$ cat config.mk
export PLATFORM = asap7
export DESIGN_NAME = quant_write_back
export DESIGN_NICKNAME = d
export VERILOG_FILES = /design/src/rtl/quant_write_back.sv
export SDC_FILE = /design/constraint.sdc
export NUM_CORES = 1
export LEC_CHECK = 0
export BUFFER_PORTS_ARGS = -buffer_cell BUFx4_ASAP7_75t_R
export CORE_MARGIN = 1
export CORE_UTILIZATION = 52
export CORNER = WC
export CTS_CLUSTER_DIAMETER = 50
export DETAILED_ROUTE_END_ITERATION = 12
export PLACE_DENSITY = 0.76
export SLEW_MARGIN = 20
export SYNTH_ARGS = -nofsm -noshare
export SYNTH_HDL_FRONTEND = slang
export SYNTH_SLANG_ARGS = --single-unit
$ cat constraint.sdc
# times in ps, capacitances in fF
create_clock -name clk -period 3040 [get_ports clk]
set_clock_uncertainty 5 [all_clocks]
set_input_delay 152 -clock clk [delete_from_list [all_inputs] [get_ports clk]]
set_output_delay 152 -clock clk [all_outputs]
set_load 5 [all_outputs]
$ cat src/rtl/quant_write_back.sv
// quant_write_back: buffers one quantized row and writes it to SRAM as WPR words, one per cycle.
// Define WB_ADDR_WRAP_EN to wrap the write address to 0 after ADDR_LIMIT-1.
module quant_write_back #(
   parameter int ARRAY_SIZE        = 16,
   parameter int OUTPUT_DATA_WIDTH = 24,
   parameter int WORD_ELEMS        = 4,
   parameter int ADDR_WIDTH        = 10,
   parameter int ADDR_LIMIT        = 1024
) (
   input  logic                                      clk,
   input  logic                                      rst,
   input  logic                                      start,
   input  logic [ADDR_WIDTH-1:0]                     base_addr,
   input  logic [15:0]                               num_rows,
   input  logic                                      in_valid,
   input  logic [ARRAY_SIZE*OUTPUT_DATA_WIDTH-1:0]   in_data,
   output logic                                      in_ready,
   output logic                                      sram_wen_n,
   output logic [ADDR_WIDTH-1:0]                     sram_waddr,
   output logic [WORD_ELEMS*OUTPUT_DATA_WIDTH-1:0]   sram_wdata,
   output logic                                      busy,
   output logic                                      done
);
   localparam int WPR = ARRAY_SIZE / WORD_ELEMS;
   localparam int WW  = WORD_ELEMS * OUTPUT_DATA_WIDTH;
   localparam int CW  = WPR > 1 ? $clog2(WPR) : 1;
   localparam logic [CW-1:0] LAST = CW'(WPR - 1);
`ifdef WB_ADDR_WRAP_EN
   localparam bit WRAP = 1'b1;
`else
   localparam bit WRAP = 1'b0;
`endif
   localparam logic [ADDR_WIDTH-1:0] ADDR_TOP = ADDR_WIDTH'(ADDR_LIMIT - 1);

   typedef enum logic [1:0] {IDLE, WAIT, WRITE, DONE} state_t;

   state_t                                  state;
   logic [ARRAY_SIZE*OUTPUT_DATA_WIDTH-1:0] row;
   logic [CW-1:0]                           word_cnt;
   logic [CW-1:0]                           cnt_nx;
   logic [15:0]                             rows_left;
   logic [ADDR_WIDTH-1:0]                   addr;
   logic [ADDR_WIDTH-1:0]                   addr_nx;
   logic                                    accept;

   // addr always holds the address of the next word to be written
   assign addr_nx = (WRAP && addr == ADDR_TOP) ? '0 : addr + ADDR_WIDTH'(1);
   assign cnt_nx  = word_cnt + CW'(1);
   // in_ready is only ever high in WAIT or on the last word of a non-final row
   assign accept  = in_valid && in_ready;

   always_ff @(posedge clk or posedge rst)
      if (rst) begin
         state      <= IDLE;
         row        <= '0;
         word_cnt   <= '0;
         rows_left  <= '0;
         addr       <= '0;
         in_ready   <= 1'b0;
         sram_wen_n <= 1'b1;
         sram_waddr <= '0;
         sram_wdata <= '0;
         busy       <= 1'b0;
         done       <= 1'b0;
      end else if (accept) begin
         row        <= in_data;
         word_cnt   <= '0;
         state      <= WRITE;
         sram_wen_n <= 1'b0;
         sram_waddr <= addr;
         sram_wdata <= in_data[WW-1:0];
         addr       <= addr_nx;
         if (state == WRITE) rows_left <= rows_left - 16'd1;
         in_ready   <= WPR == 1 && (state == WAIT ? rows_left > 16'd1 : rows_left > 16'd2);
      end else begin
         case (state)
            IDLE: if (start) begin
               addr      <= base_addr;
               rows_left <= num_rows;
               busy      <= 1'b1;
               state     <= num_rows == 16'd0 ? DONE : WAIT;
               in_ready  <= num_rows != 16'd0;
               done      <= num_rows == 16'd0;
            end
            WAIT: ;
            WRITE: if (word_cnt != LAST) begin
               word_cnt   <= cnt_nx;
               sram_waddr <= addr;
               sram_wdata <= row[cnt_nx*WW +: WW];
               addr       <= addr_nx;
               in_ready   <= cnt_nx == LAST && rows_left > 16'd1;
            end else begin
               rows_left  <= rows_left - 16'd1;
               sram_wen_n <= 1'b1;
               state      <= rows_left == 16'd1 ? DONE : WAIT;
               done       <= rows_left == 16'd1;
               in_ready   <= rows_left != 16'd1;
            end
            DONE: begin
               state <= IDLE;
               done  <= 1'b0;
               busy  <= 1'b0;
            end
         endcase
      end
endmodule

# Yosys cells after proc, flatten, opt, wreduce, memory -nomap -nowiden
# Cells that the tools add are included.
[totals]
register_bits = 524
input_bits = 414
elab_cells = 87
[op_classes]
n_addsub = 3
multipliers = 1
magnitude_cmp = 1
n_eq_ne = 13
shifts = 1
n_mux = 36
n_bitwise = 1
reduce_logical = 20
[ops]
columns = ["cell", "n"]
rows = [
  ["variable part select 384 x 10 -> 96 bit", 1],
  ["two-way mux 96 bit", 3],
  ["two-way mux 16 bit", 4],
  ["two-way mux 10 bit", 6],
  ["one-hot mux 16 bit (2 select lines)", 1],
  ["one-hot mux 10 bit (2 select lines)", 1],
  ["equality test 16 x 1 -> 1 bit (second input constant)", 1],
  ["> comparator 16 x 1 -> 1 bit (second input constant)", 1],
  ["logical NOT 16 bit", 1],
  ["two-way mux 2 bit", 8],
  ["!= test 16 x 1 -> 1 bit (second input constant)", 1],
  ["nonzero test 16 bit", 1],
  ["subtractor 16 x 1 -> 16 bit (second input constant)", 1],
  ["adder 10 x 1 -> 10 bit (second input constant)", 1],
  ["two-way mux 1 bit", 9],
  ["AND reduction 3 bit", 3],
  ["!= test 2 bit (second input constant)", 4],
  ["AND reduction 4 bit", 2],
  ["nonzero test 2 bit", 4],
  ["equality test 2 bit (second input constant)", 3],
  ["!= test 3 bit (second input constant)", 2],
  ["one-hot mux 2 bit (3 select lines)", 1],
  ["AND reduction 2 bit", 3],
  ["nonzero test 3 bit", 2],
  ["10 further kinds", 12],
]

# Longest topological paths before layout
# Gate-level depths: netlist of run 1.
[depth]
depth_word = 6
ltp_mapped = 8

# Least setup slack after synthesis of run 1
# OpenSTA, ideal clock, no wires.
[synth_timing]
kind = "input -> register"
start = "in in_valid"
end = "reg row[290]"
setup_time_ps = 34.1
t_arrival_ps = 440.4
slack_ps = 2560.5
stages = 8
path_buffers = 5
path_cell_list = "BUFx3 -> NAND2x1 -> BUFx2 -> BUFx3 -> BUFx3 -> BUFx2 -> NAND2x1 -> OA21x2"
[synth_via]
elab_chain_cells = 1
[synth_lines]
columns = ["element", "line", "rtl"]
rows = [
  ["start, declared", "15", "input logic in_valid,"],
  ["logical AND 1 bit", "50", "assign accept = in_valid && in_ready;"],
  ["end signal, assigned", "66", "row <= in_data;"],
  ["end, declared", "38", "logic [ARRAY_SIZE*OUTPUT_DATA_WIDTH-1:0] row;"],
]
# No other way between the ends.
# A chain may end at the register's enable or synchronous reset.

# Final worst setup path of run 1
[layout_timing]
start = "reg in_ready"
end = "reg sram_wdata[1]"
[layout_via]
elab_chain_cells = 3
word_cells_on_any_way = 5
[layout_lines]
columns = ["element", "line", "rtl"]
rows = [
  ["start, declared", "17", "output logic in_ready,"],
  ["start signal, assigned", "74", "in_ready <= WPR == 1 && (state == WAIT ? rows_left > 16'd1 : rows_left > 16'd2);"],
  ["start signal, assigned", "91", "in_ready <= cnt_nx == LAST && rows_left > 16'd1;"],
  ["logical AND 1 bit (*)", "50", ""],
  ["nonzero test 2 bit (no source line)", "n/a", ""],
  ["AND reduction 2 bit (no source line)", "n/a", ""],
  ["end signal, assigned", "71", "sram_wdata <= in_data[WW-1:0];"],
  ["end signal, assigned", "89", "sram_wdata <= row[cnt_nx*WW +: WW];"],
  ["end, declared", "20", "output logic [WORD_ELEMS*OUTPUT_DATA_WIDTH-1:0] sram_wdata,"],
]
# Every way passes the cells marked *; elsewhere a longest branch is shown, timed or not.

==> impl_metrics.csv, run 1 <==
group,metric,value,unit
outcome,status,"finished clean",
clock_tree,clock_path_buffers,3,
layout,fin_area,473,um2
routing,routed-wl-m3,4.69,mm
critical_path,cp_max_fo,68,
critical_path,cp-end-kind,"flop",
routing,final_antenna_net_count,0,
floorplan,dieArea,853,um2
sta,min_period,931,ps
logic_synthesis,ys_ff_latch,524,
logic_synthesis,yosysWarnings,1,
critical_path,cp.required,3142,ps
logic_synthesis,ys_types,30,
critical_path,crit_type,"reg2reg",
global_routing,grt_pass1_wl,15.0,mm
place,place.gp.congestion,0.572,
clock_tree,cts.sinks,524,
logic_synthesis,synthCells,2579,
routing,drc_errors,0,
floorplan,dieHeight,29.2,um
clock_tree,htree_levels,1,
sta,tightest_slew,253,ps
global_routing,track_usage,0.136,
critical_path,r2r_end,"sram_wdata[1]",
routing,wire_per_inst,2.61,um
clock_tree,cts_made_buffers,30,
floorplan,initial_core_util,0.525,
layout,multi_input_area,158,um2
layout,finalNetCount,3912,
critical_path,critPathCapture,"sram_wdata[1]",
floorplan,io_pins,524,
sta,slew_headroom,0.209,
sta,tns,0,ps
place,place_inst,3705,
layout,drive_above_1_share,0.386,
floorplan,dieWidth,29.2,um
routing,wl_m4,1.54,mm
routing,first_pass_iters,4,
clock_tree,cts_tree,"built",
critical_path,r2r_cells,8,
pwr,irDropWorstVdd,1.15,mV
layout,diodes,0,
logic_synthesis,ys_seq_area_frac,0.516,
clock_tree,clk_pin_slew,25,ps
place,hpwl,6.82,mm
critical_path,timing.rr.start,"in_ready",
critical_path,r2r_setup_slack,2109,ps
routing,finalWirelength,9.86,mm
clock_tree,ctsResizeCount,0,
floorplan,core-area,733,um2
pwr,finalPower,0.962,mW
sta,rsz0062_at_grt,"no",
clock_tree,cts_setup_buffers,0,
routing,dr.first_iter.drc_count,845,
global_routing,grt_max_degree,102,
clock_tree,insertion_delay,150,ps
sta,holdWs,33.5,ps
critical_path,startpoint,"in_ready",
global_routing,grt_pass1_vias,26292,
hold_path,hp-class,"in2async",
pwr,power_density,2040,nW/um2
pwr,leakage,4430,nW
routing,wirelength_m2,3.14,mm
critical_path,cp_data_arrival_time,1034,ps
run,maxCapViolations,0,
logic_synthesis,synth_area,385,um2
layout,final_cells,3773,
place,portBuffers,523,
layout,syn_to_final_growth,22.8,%
sta,fmax,1070,MHz
sta,post-route-period-util,0.306,
sta,setup_viol,0,
clock_tree,ctsHoldBuffers,0,
sta,hold_viol_final,0,
logic_synthesis,avgSynthCellArea,0.149,um2
place,dpl_cell_area,457,um2
routing,viasPerCell,7.59,
floorplan,rows,100,
layout,regArea,199,um2
clock_tree,cts_root_buf,"BUFx8",
layout,fillCellCount,3782,
sta,slew_violations,0,
routing,vias,28647,
global_routing,grt_overflow,0,
critical_path,start_kind,"flop",
## synthesized netlist by cell type
| cell | count | area share |
|---|---|---|
| BUFx3 | 24 | 0.0055 |
| AO221x1 | 56 | 0.021 |
| AO22x2 | 2 | 0.00076 |
| BUFx4f | 5 | 0.0015 |
| AND2x2 | 65 | 0.015 |
| OAI22x1 | 63 | 0.024 |
| INVx2 | 2 | 0.00030 |
| AOI21x1 | 10 | 0.0030 |
| AND4x1 | 5 | 0.0013 |
| OR3x1 | 49 | 0.011 |
| AND3x1 | 13 | 0.0030 |
| AO22x1 | 6 | 0.0020 |
| NAND2x1 | 346 | 0.079 |
| DFFASRHQNx1 | 524 | 0.52 |
| OR2x2 | 65 | 0.015 |
| OA22x2 | 3 | 0.0011 |
| BUFx6f | 11 | 0.0042 |
| OA211x2 | 126 | 0.038 |
| OR5x1 | 3 | 0.00091 |
| AO32x1 | 13 | 0.0039 |
| NOR2x1 | 7 | 0.0016 |
| AOI22x1 | 12 | 0.0045 |
| OA21x2 | 458 | 0.12 |
| AO21x1 | 259 | 0.059 |
| INVx1 | 266 | 0.030 |
| TIEHIx1 | 1 | 0.00011 |
| OAI21x1 | 8 | 0.0024 |
| BUFx2 | 172 | 0.033 |
| OR4x1 | 4 | 0.0011 |
| AO211x2 | 1 | 0.00061 |
## how the worst min path moves through the flow
stage	end	slack, ps	startpoint	cells past startpoint
after floorplan	rows_left[7]	75	rows_left[7]	1
after global placement	rows_left[7]	78	rows_left[7]	1
after detailed placement	rows_left[7]	79	rows_left[7]	1
after CTS	rows_left[9]	30	num_rows[9]	3
after global routing	sram_wdata[70]	26	rst	2
final	sram_wdata[70]	34	rst	2
## critical path: stages (launching register included)
cell and delay (ps):
DFFASRHQNx1 113, INVx5 66, NAND2x2 138, BUFx5 134, BUFx5 88, BUFx16f 46
BUFx3 121, OA211x2 77, AO21x1 27
## layer usage
metal / vias up / track usage / share of wire
M1: 10049 / - / -
M2: 15734 / 0.315 / 0.32
M3: 2493 / 0.268 / 0.48
M4: 365 / 0.0478 / 0.16
M5: 6 / 0.0394 / 0.048
M6: 0 / 0 / 0.00071
M7: - / 0 / 0
## state kept, by name, summed over array words and instances, names as in the netlist, 2 cells and up
| signal | count |
|---|---|
| sram_waddr | 10 |
| sram_wdata | 96 |
| rows_left | 16 |
| state | 2 |
| word_cnt | 2 |
| addr | 10 |
| row | 384 |
## placed cells by master (no fill, tap or decap), types with 3 or more instances in the layout
master	count
DFFASRHQNx1	524
TIEHIx1	524
BUFx4	522
OA21x2	458
NAND2x1	345
INVx1	263
AO21x1	258
OA211x2	126
OR2x2	65
AND2x2	65
OAI22x1	63
AO221x1	56
OR3x1	49
BUFx16f	36
BUFx2	15
AND3x1	13
BUFx5	13
AOI22x1	12
AO32x1	12
BUFx6f	12
AOI21x1	10
OAI21x1	8
NOR2x1	7
BUFx10	7
AO22x1	6
BUFx8	6
BUFx3	6
INVx3	5
AND4x1	5
OR4x1	4
INVx5	3
OR5x1	3
OA22x2	3
INVx6	3
INVx4	3
## final cells by class
type	count	area share
flip-flops and latches	524	0.420
repair buffers	576	0.131
well taps	251	0.0155
inverters	268	0.0252
multi-input cells	1574	0.333
tie cells	524	0.0485
clock buffers	45	0.0243
clock inverters	11	0.00210
## stage by stage
| step | setup slack, ps | util |
|---|---|---|
| after floorplan | 1295 | - |
| after global placement | 2079 | 0.621 |
| after detailed placement | 2076 | 0.623 |
| after CTS | 2095 | 0.640 |
| after global routing | 2107 | 0.644 |
| final | 2109 | 0.644 |
## cells by family after synthesis
| kind of cell | synth area share |
|---|---|
| buffers and inverters | 0.0743 |
| flip-flops | 0.516 |
| other | 0.000114 |
| AO/OA/AOI/OAI | 0.282 |
| AND/OR/NAND/NOR | 0.127 |
## power breakdown
group | internal, mW | switching, mW | total (mW)
Combinational | 0.260 | 0.236 | 0.498
Clock | 0.0635 | 0.0565 | 0.120
Sequential | 0.294 | 0.0483 | 0.344
No activity file was read; power rests on OpenSTA's default activity.
==> inputs of run 2 (changes only) <==
ABC_AREA = 1   (was default)
CORE_UTILIZATION = 57   (was 52)
PLACE_DENSITY = 0.79   (was 0.76)
clock period = 920 ps   (was 3040 ps; I/O delays follow)
==> run 2 against run 1 <==
Against the previous run: global-route usage up 1.9 points; sequential share of layout area decreased by 6.5 points; clock power rose to 3.4 times the previous value; cell count is 33% higher; critical endpoint is now sram_wdata[38]; largest cell class unchanged; highest routed layer is now M7.
==> impl_metrics.csv, run 2 <==
group,metric,value,unit
pwr,power_density,5860,nW/um2
sta,setup_viol,0,
pwr,irDropWorstVdd,3.11,mV
clock_tree,cts_root_buf,"BUFx8",
sta,tightest_slew,264,ps
logic_synthesis,yosysWarnings,1,
routing,drc_errors,0,
routing,final_antenna_net_count,0,
global_routing,grt_pass1_vias,30326,
clock_tree,cts_made_buffers,30,
critical_path,crit_type,"reg2reg",
floorplan,dieWidth,28.0,um
global_routing,grt_pass1_wl,16.0,mm
clock_tree,htree_levels,1,
layout,finalNetCount,5172,
routing,dr.first_iter.drc_count,968,
clock_tree,clock_path_buffers,3,
place,place.gp.congestion,0.595,
floorplan,dieArea,781,um2
logic_synthesis,ys_types,28,
floorplan,dieHeight,28.0,um
layout,final_common_cell,"BUFx2",
place,hpwl,6.71,mm
layout,reg_top3,"row: 384 flops, sram_wdata: 96 flops, rows_left: 16 flops",
logic_synthesis,yosysTopAreaCell,"DFFASRHQNx1",
clock_tree,cts.sinks,524,
sta,slew_headroom,0.175,
clock_tree,cts_tree,"built",
sta,tns,0,ps
sta,slew_violations,0,
logic_synthesis,async_flop_share,1.00,
global_routing,track_usage,0.155,
logic_synthesis,yosysMostFrequentCell,"DFFASRHQNx1",
floorplan,rows,95,
place,portBuffers,523,
pwr,p_switching,1.31,mW
clock_tree,insertion_delay,149,ps
hold_path,hp-class,"in2reg",
floorplan,io_pins,524,
critical_path,cp-end-kind,"flop",
layout,final_cell_mix,"BUFx2, DFFASRHQNx1, TIEHIx1, BUFx4, NOR2x1",
hold_path,min_from,"in_data[377]",
logic_synthesis,synth_area,384,um2
floorplan,initial_core_util,0.578,
critical_path,cp.required,1021,ps
critical_path,r2r_end,"sram_wdata[38]",
global_routing,grt_overflow,0,
pwr,finalPower,3.28,mW
pwr,clkPwrFrac,0.123,
sta,fmax,1350,MHz
critical_path,slowest_stage,"BUFx5",
sta,min_period,739,ps
critical_path,path_cells,"INVx2 > NAND2x2 > OAI21x1 > BUFx5 > BUFx6f > NOR2x1 > AOI21x1",
critical_path,start_kind,"flop",
global_routing,grt_max_degree,99,
critical_path,cp_data_arrival_time,840,ps
critical_path,cp_max_fo,68,
logic_synthesis,synth.top_cells.by_area,"DFFASRHQNx1, NOR2x1, AO21x1",
pwr,comb_power_share,0.533,
pwr,p_sw_frac,0.401,
critical_path,r2r_setup_slack,181,ps
logic_synthesis,synth_flop_cell,"DFFASRHQNx1",
sta,holdWs,9.43,ps
outcome,status,"finished clean",
sta,hold_viol_final,0,
pwr,leakage,5440,nW
run,maxCapViolations,0,
routing,viasPerCell,7.04,
sta,rsz0062_at_grt,"no",
hold_path,hold_path_end,"row[377]",
routing,first_pass_iters,5,
layout,syn_to_final_growth,45.7,%
critical_path,max_stage_delay,117,ps
routing,wire_per_inst,2.34,um
routing,finalWirelength,11.7,mm
pwr,p_int,1.96,mW
layout,largest_reg_flops,384,
sta,post-route-period-util,0.804,
critical_path,timing.rr.start,"in_ready",
hold_path,hold_depth,5,
layout,drive_above_1_share,0.389,
critical_path,r2r_cells,7,
logic_synthesis,synthTopCellsByCount,"DFFASRHQNx1, NOR2x1, AO21x1",
layout,top_register,"row",
layout,fillCellCount,2351,
routing,vias,35330,
pwr,seq_power_share,0.344,
logic_synthesis,synth_top_area_frac,0.517,
logic_synthesis,avgSynthCellArea,0.146,um2
layout,diodes,0,
floorplan,core-area,665,um2
logic_synthesis,synthCells,2625,
clock_tree,clk_pin_slew,27,ps
logic_synthesis,ys_ff_latch,524,
logic_synthesis,ys_seq_area_frac,0.517,
## run 2: repair_timing
action,in CTS,in global routing
setup buffers,0,0
endpoints found under the hold margin,582,253
hold buffers,763,435
## run 2: worst max-delay path, delay by kind of cell (launching register included)
family | cells | cell delay (ps)
simple gates | 2 | 131
buf+inv | 3 | 300
flops | 1 | 112
compound gates | 2 | 79
## run 2: layout make-up
cell class	count	area, um2	share of cell area
tie	524	22.9	0.0410
inverter	280	12.7	0.0227
clock buffer	41	11.4	0.0203
multi-input combinational	1631	158	0.282
timing repair buffer	1767	147	0.264
sequential	524	199	0.355
clock inverter	14	1.43	0.00255
tap	238	6.94	0.0124
## run 2: cell families (layout without fill, tap and decap cells)
group / count (synthesis) / count (layout) / synth area share
flip-flops: 524 / 524 / 0.517
AO/OA/AOI/OAI: 759 / 759 / 0.207
XOR/XNOR: 3 / 3 / 0.00125
buffers and inverters: 469 / 2102 / 0.0713
AND/OR/NAND/NOR: 869 / 869 / 0.203
other: 1 / 524 / 0.000114
## run 2: power groups by stage
stage	registers, mW	clock network [mW]	logic (mW)
after floorplan	1.11	0	1.22
after global placement	1.12	0	1.43
after detailed placement	1.13	0	1.46
after CTS	1.12	0.400	1.63
after global routing	1.14	0.416	1.81
final	1.13	0.403	1.75
## run 2: per-layer routing
metal,GRT usage,up-vias,routed length (um)
M1,-,12404,-
M2,0.349,18538,3230
M3,0.327,3818,6140
M4,0.0422,558,1770
M5,0.0431,10,593
M6,0,2,2
M7,0,-,4
## run 2: stage by stage
stage | cell area [um2] | setup WS [ps] | utilization | cells
CTS | 525 | 218 | 0.790 | 4576
finish | 559 | 181 | 0.841 | 5019
global route | 559 | 159 | 0.841 | 5019
floorplan | 407 | 68.7 | - | 3148
detailed placement | 457 | 220 | 0.687 | 3758
global placement | 456 | 234 | 0.686 | 3756
## run 2: how the worst max path moves through the flow
stage / from / end / slack [ps] / cells past startpoint
2_1_floorplan: rst / sram_wen_n / 69 / 1
3_3_place_gp: in_valid / sram_wdata[27] / 234 / 9
3_5_place_dp: in_valid / rows_left[13] / 220 / 9
4_1_cts: in_ready / sram_wdata[46] / 218 / 7
5_1_grt: in_ready / sram_wdata[48] / 159 / 7
6_report: in_ready / sram_wdata[38] / 181 / 7
==> inputs of run 3 (changes only) <==
CORE_UTILIZATION = 52   (was 57)
PLACE_DENSITY = 0.76   (was 0.79)
clock period = 640 ps   (was 920 ps; I/O delays follow)
==> run 3 against run 2 <==
Against the previous run: hold slack worse by 7.4 ps; wire length is 11% higher; critical path depth rose by 2; global-route usage down 1.2 points; sequential cell count is the same; combinational power rose by 51%; maximum frequency increased by 24%; critical endpoint is now rows_left[4].
==> impl_metrics.csv, run 3 (synthesis results as in run 2) <==
group,metric,value,unit
layout,fin_area,591,um2
critical_path,critPathBufInv,4,
pwr,p_int,2.89,mW
global_routing,grt_pass1_wl,16.0,mm
hold_path,hp-class,"in2reg",
clock_tree,insertion_delay,149,ps
floorplan,rows,100,
critical_path,cp_data_arrival_time,709,ps
sta,tightest_slew,276,ps
critical_path,cp.required,752,ps
pwr,seq_power_share,0.336,
sta,fmax,1680,MHz
routing,wl_m4,1.83,mm
floorplan,dieWidth,29.2,um
sta,slew_violations,0,
global_routing,grt_pass1_vias,30454,
routing,final_antenna_net_count,0,
sta,slew_headroom,0.137,
routing,dr.first_iter.drc_count,910,
layout,drive_above_1_share,0.436,
floorplan,io_pins,524,
routing,drc_errors,0,
critical_path,cp_max_fo,20,
place,portBuffers,523,
routing,viasPerCell,6.93,
sta,rsz0062_at_grt,"no",
sta,min_period,597,ps
critical_path,slowest_stage,"DFFASRHQNx1",
floorplan,initial_core_util,0.525,
pwr,leakage,5930,nW
layout,top_register,"row",
layout,largest_reg_flops,384,
critical_path,crit_type,"reg2reg",
outcome,status,"finished clean",
run,maxCapViolations,0,
global_routing,grt_max_degree,106,
clock_tree,cts_tree,"built",
layout,final_common_cell,"BUFx2",
sta,hold_viol_final,0,
layout,diodes,0,
sta,setup_viol,0,
layout,final_cell_mix,"BUFx2, DFFASRHQNx1, TIEHIx1, BUFx4, NOR2x1",
routing,wirelength_m2,3.47,mm
floorplan,core-area,732,um2
critical_path,r2r_setup_slack,43,ps
critical_path,path_cells,"INVx2 > NAND2x1 > OAI21x1 > OAI21x1 > BUFx2 > OAI21x1 > BUFx2 > OAI22x1 > BUFx2",
hold_path,min_from,"num_rows[9]",
routing,finalWirelength,13.0,mm
clock_tree,htree_levels,1,
pwr,comb_power_share,0.544,
clock_tree,clk_pin_slew,25,ps
place,hpwl,6.83,mm
pwr,clkPwrFrac,0.120,
routing,routed-wl-m3,6.87,mm
clock_tree,cts_root_buf,"BUFx8",
critical_path,startpoint,"state[1]",
pwr,power_density,8210,nW/um2
floorplan,dieArea,851,um2
pwr,irDropWorstVdd,5.42,mV
sta,tns,0,ps
clock_tree,clock_path_buffers,3,
clock_tree,cts.sinks,524,
critical_path,timing.rr.start,"state[1]",
global_routing,track_usage,0.142,
critical_path,path_delay_family,"buffers and inverters",
routing,wire_per_inst,2.39,um
place,dpl_cell_area,459,um2
layout,syn_to_final_growth,54.0,%
pwr,p_sw_frac,0.404,
pwr,p_switching,1.96,mW
critical_path,max_stage_delay,127,ps
critical_path,start_kind,"flop",
layout,finalNetCount,5574,
clock_tree,cts_made_buffers,30,
global_routing,grt_overflow,0,
floorplan,dieHeight,29.2,um
layout,finalCoreUtilization,0.808,
layout,reg_top3,"row: 384 flops, sram_wdata: 96 flops, rows_left: 16 flops",
critical_path,cp-end-kind,"flop",
pwr,finalPower,4.86,mW
place,place.gp.congestion,0.575,
sta,holdWs,2.01,ps
routing,first_pass_iters,6,
routing,vias,37688,
sta,post-route-period-util,0.932,
[run 3: cell count changes in the layout (fill, tap and decap cells not counted), sizes merged]
cell / delta
BUF: +402
INV: +1
[run 3: what timing repair did]
action,in CTS,in global routing
hold buffers,771,804
setup buffers,0,0
hold endpoints to repair,589,506
[run 3: final timing paths]
kind	endpoint	depth (start not counted)
max	rows_left[4]	9
min	rows_left[9]	6
max reg2reg	rows_left[4]	9
min reg2reg	row[34]	1
max in group asynchronous	row[106]	7
min in group asynchronous	sram_wdata[1]	5
[run 3: final cells by class]
class | count | area (um2)
tie cells | 524 | 22.9
inverters | 280 | 12.9
multi-input cells | 1631 | 158
fillers | 2553 | 140
clock inverters | 15 | 1.44
well taps | 251 | 7.32
flip-flops and latches | 524 | 199
repair buffers | 2169 | 179
clock buffers | 41 | 11.3
[run 3: per-layer routing]
layer / global-route usage / part of all wire
M2: 0.320 / 0.27
M3: 0.307 / 0.53
M4: 0.0349 / 0.14
M5: 0.0352 / 0.061
M6: 0 / 0.00023
M7: 0.000717 / 0.0014
[run 3: worst min-delay path, cell delays in order]
cell and delay, ps:
BUFx2 23, BUFx4 40, BUFx2 31, INVx1 12, AO21x1 27, OAI21x1 13
[run 3: power by group through the flow]
stage / Clock (mW) / Combinational, mW / Sequential, mW
after floorplan: 0 / 1.75 / 1.59
after global placement: 0 / 2.07 / 1.61
after detailed placement: 0 / 2.11 / 1.62
after CTS: 0.581 / 2.36 / 1.61
after global routing: 0.605 / 2.73 / 1.65
final: 0.585 / 2.64 / 1.63
[run 3: per-stage QoR]
stage	setup WS (ps)	instances
final	43.5	5435
after floorplan	65.3	3148
after global placement	110	3788
after global routing	23.9	5435
after detailed placement	90.6	3790
after CTS	81.1	4617
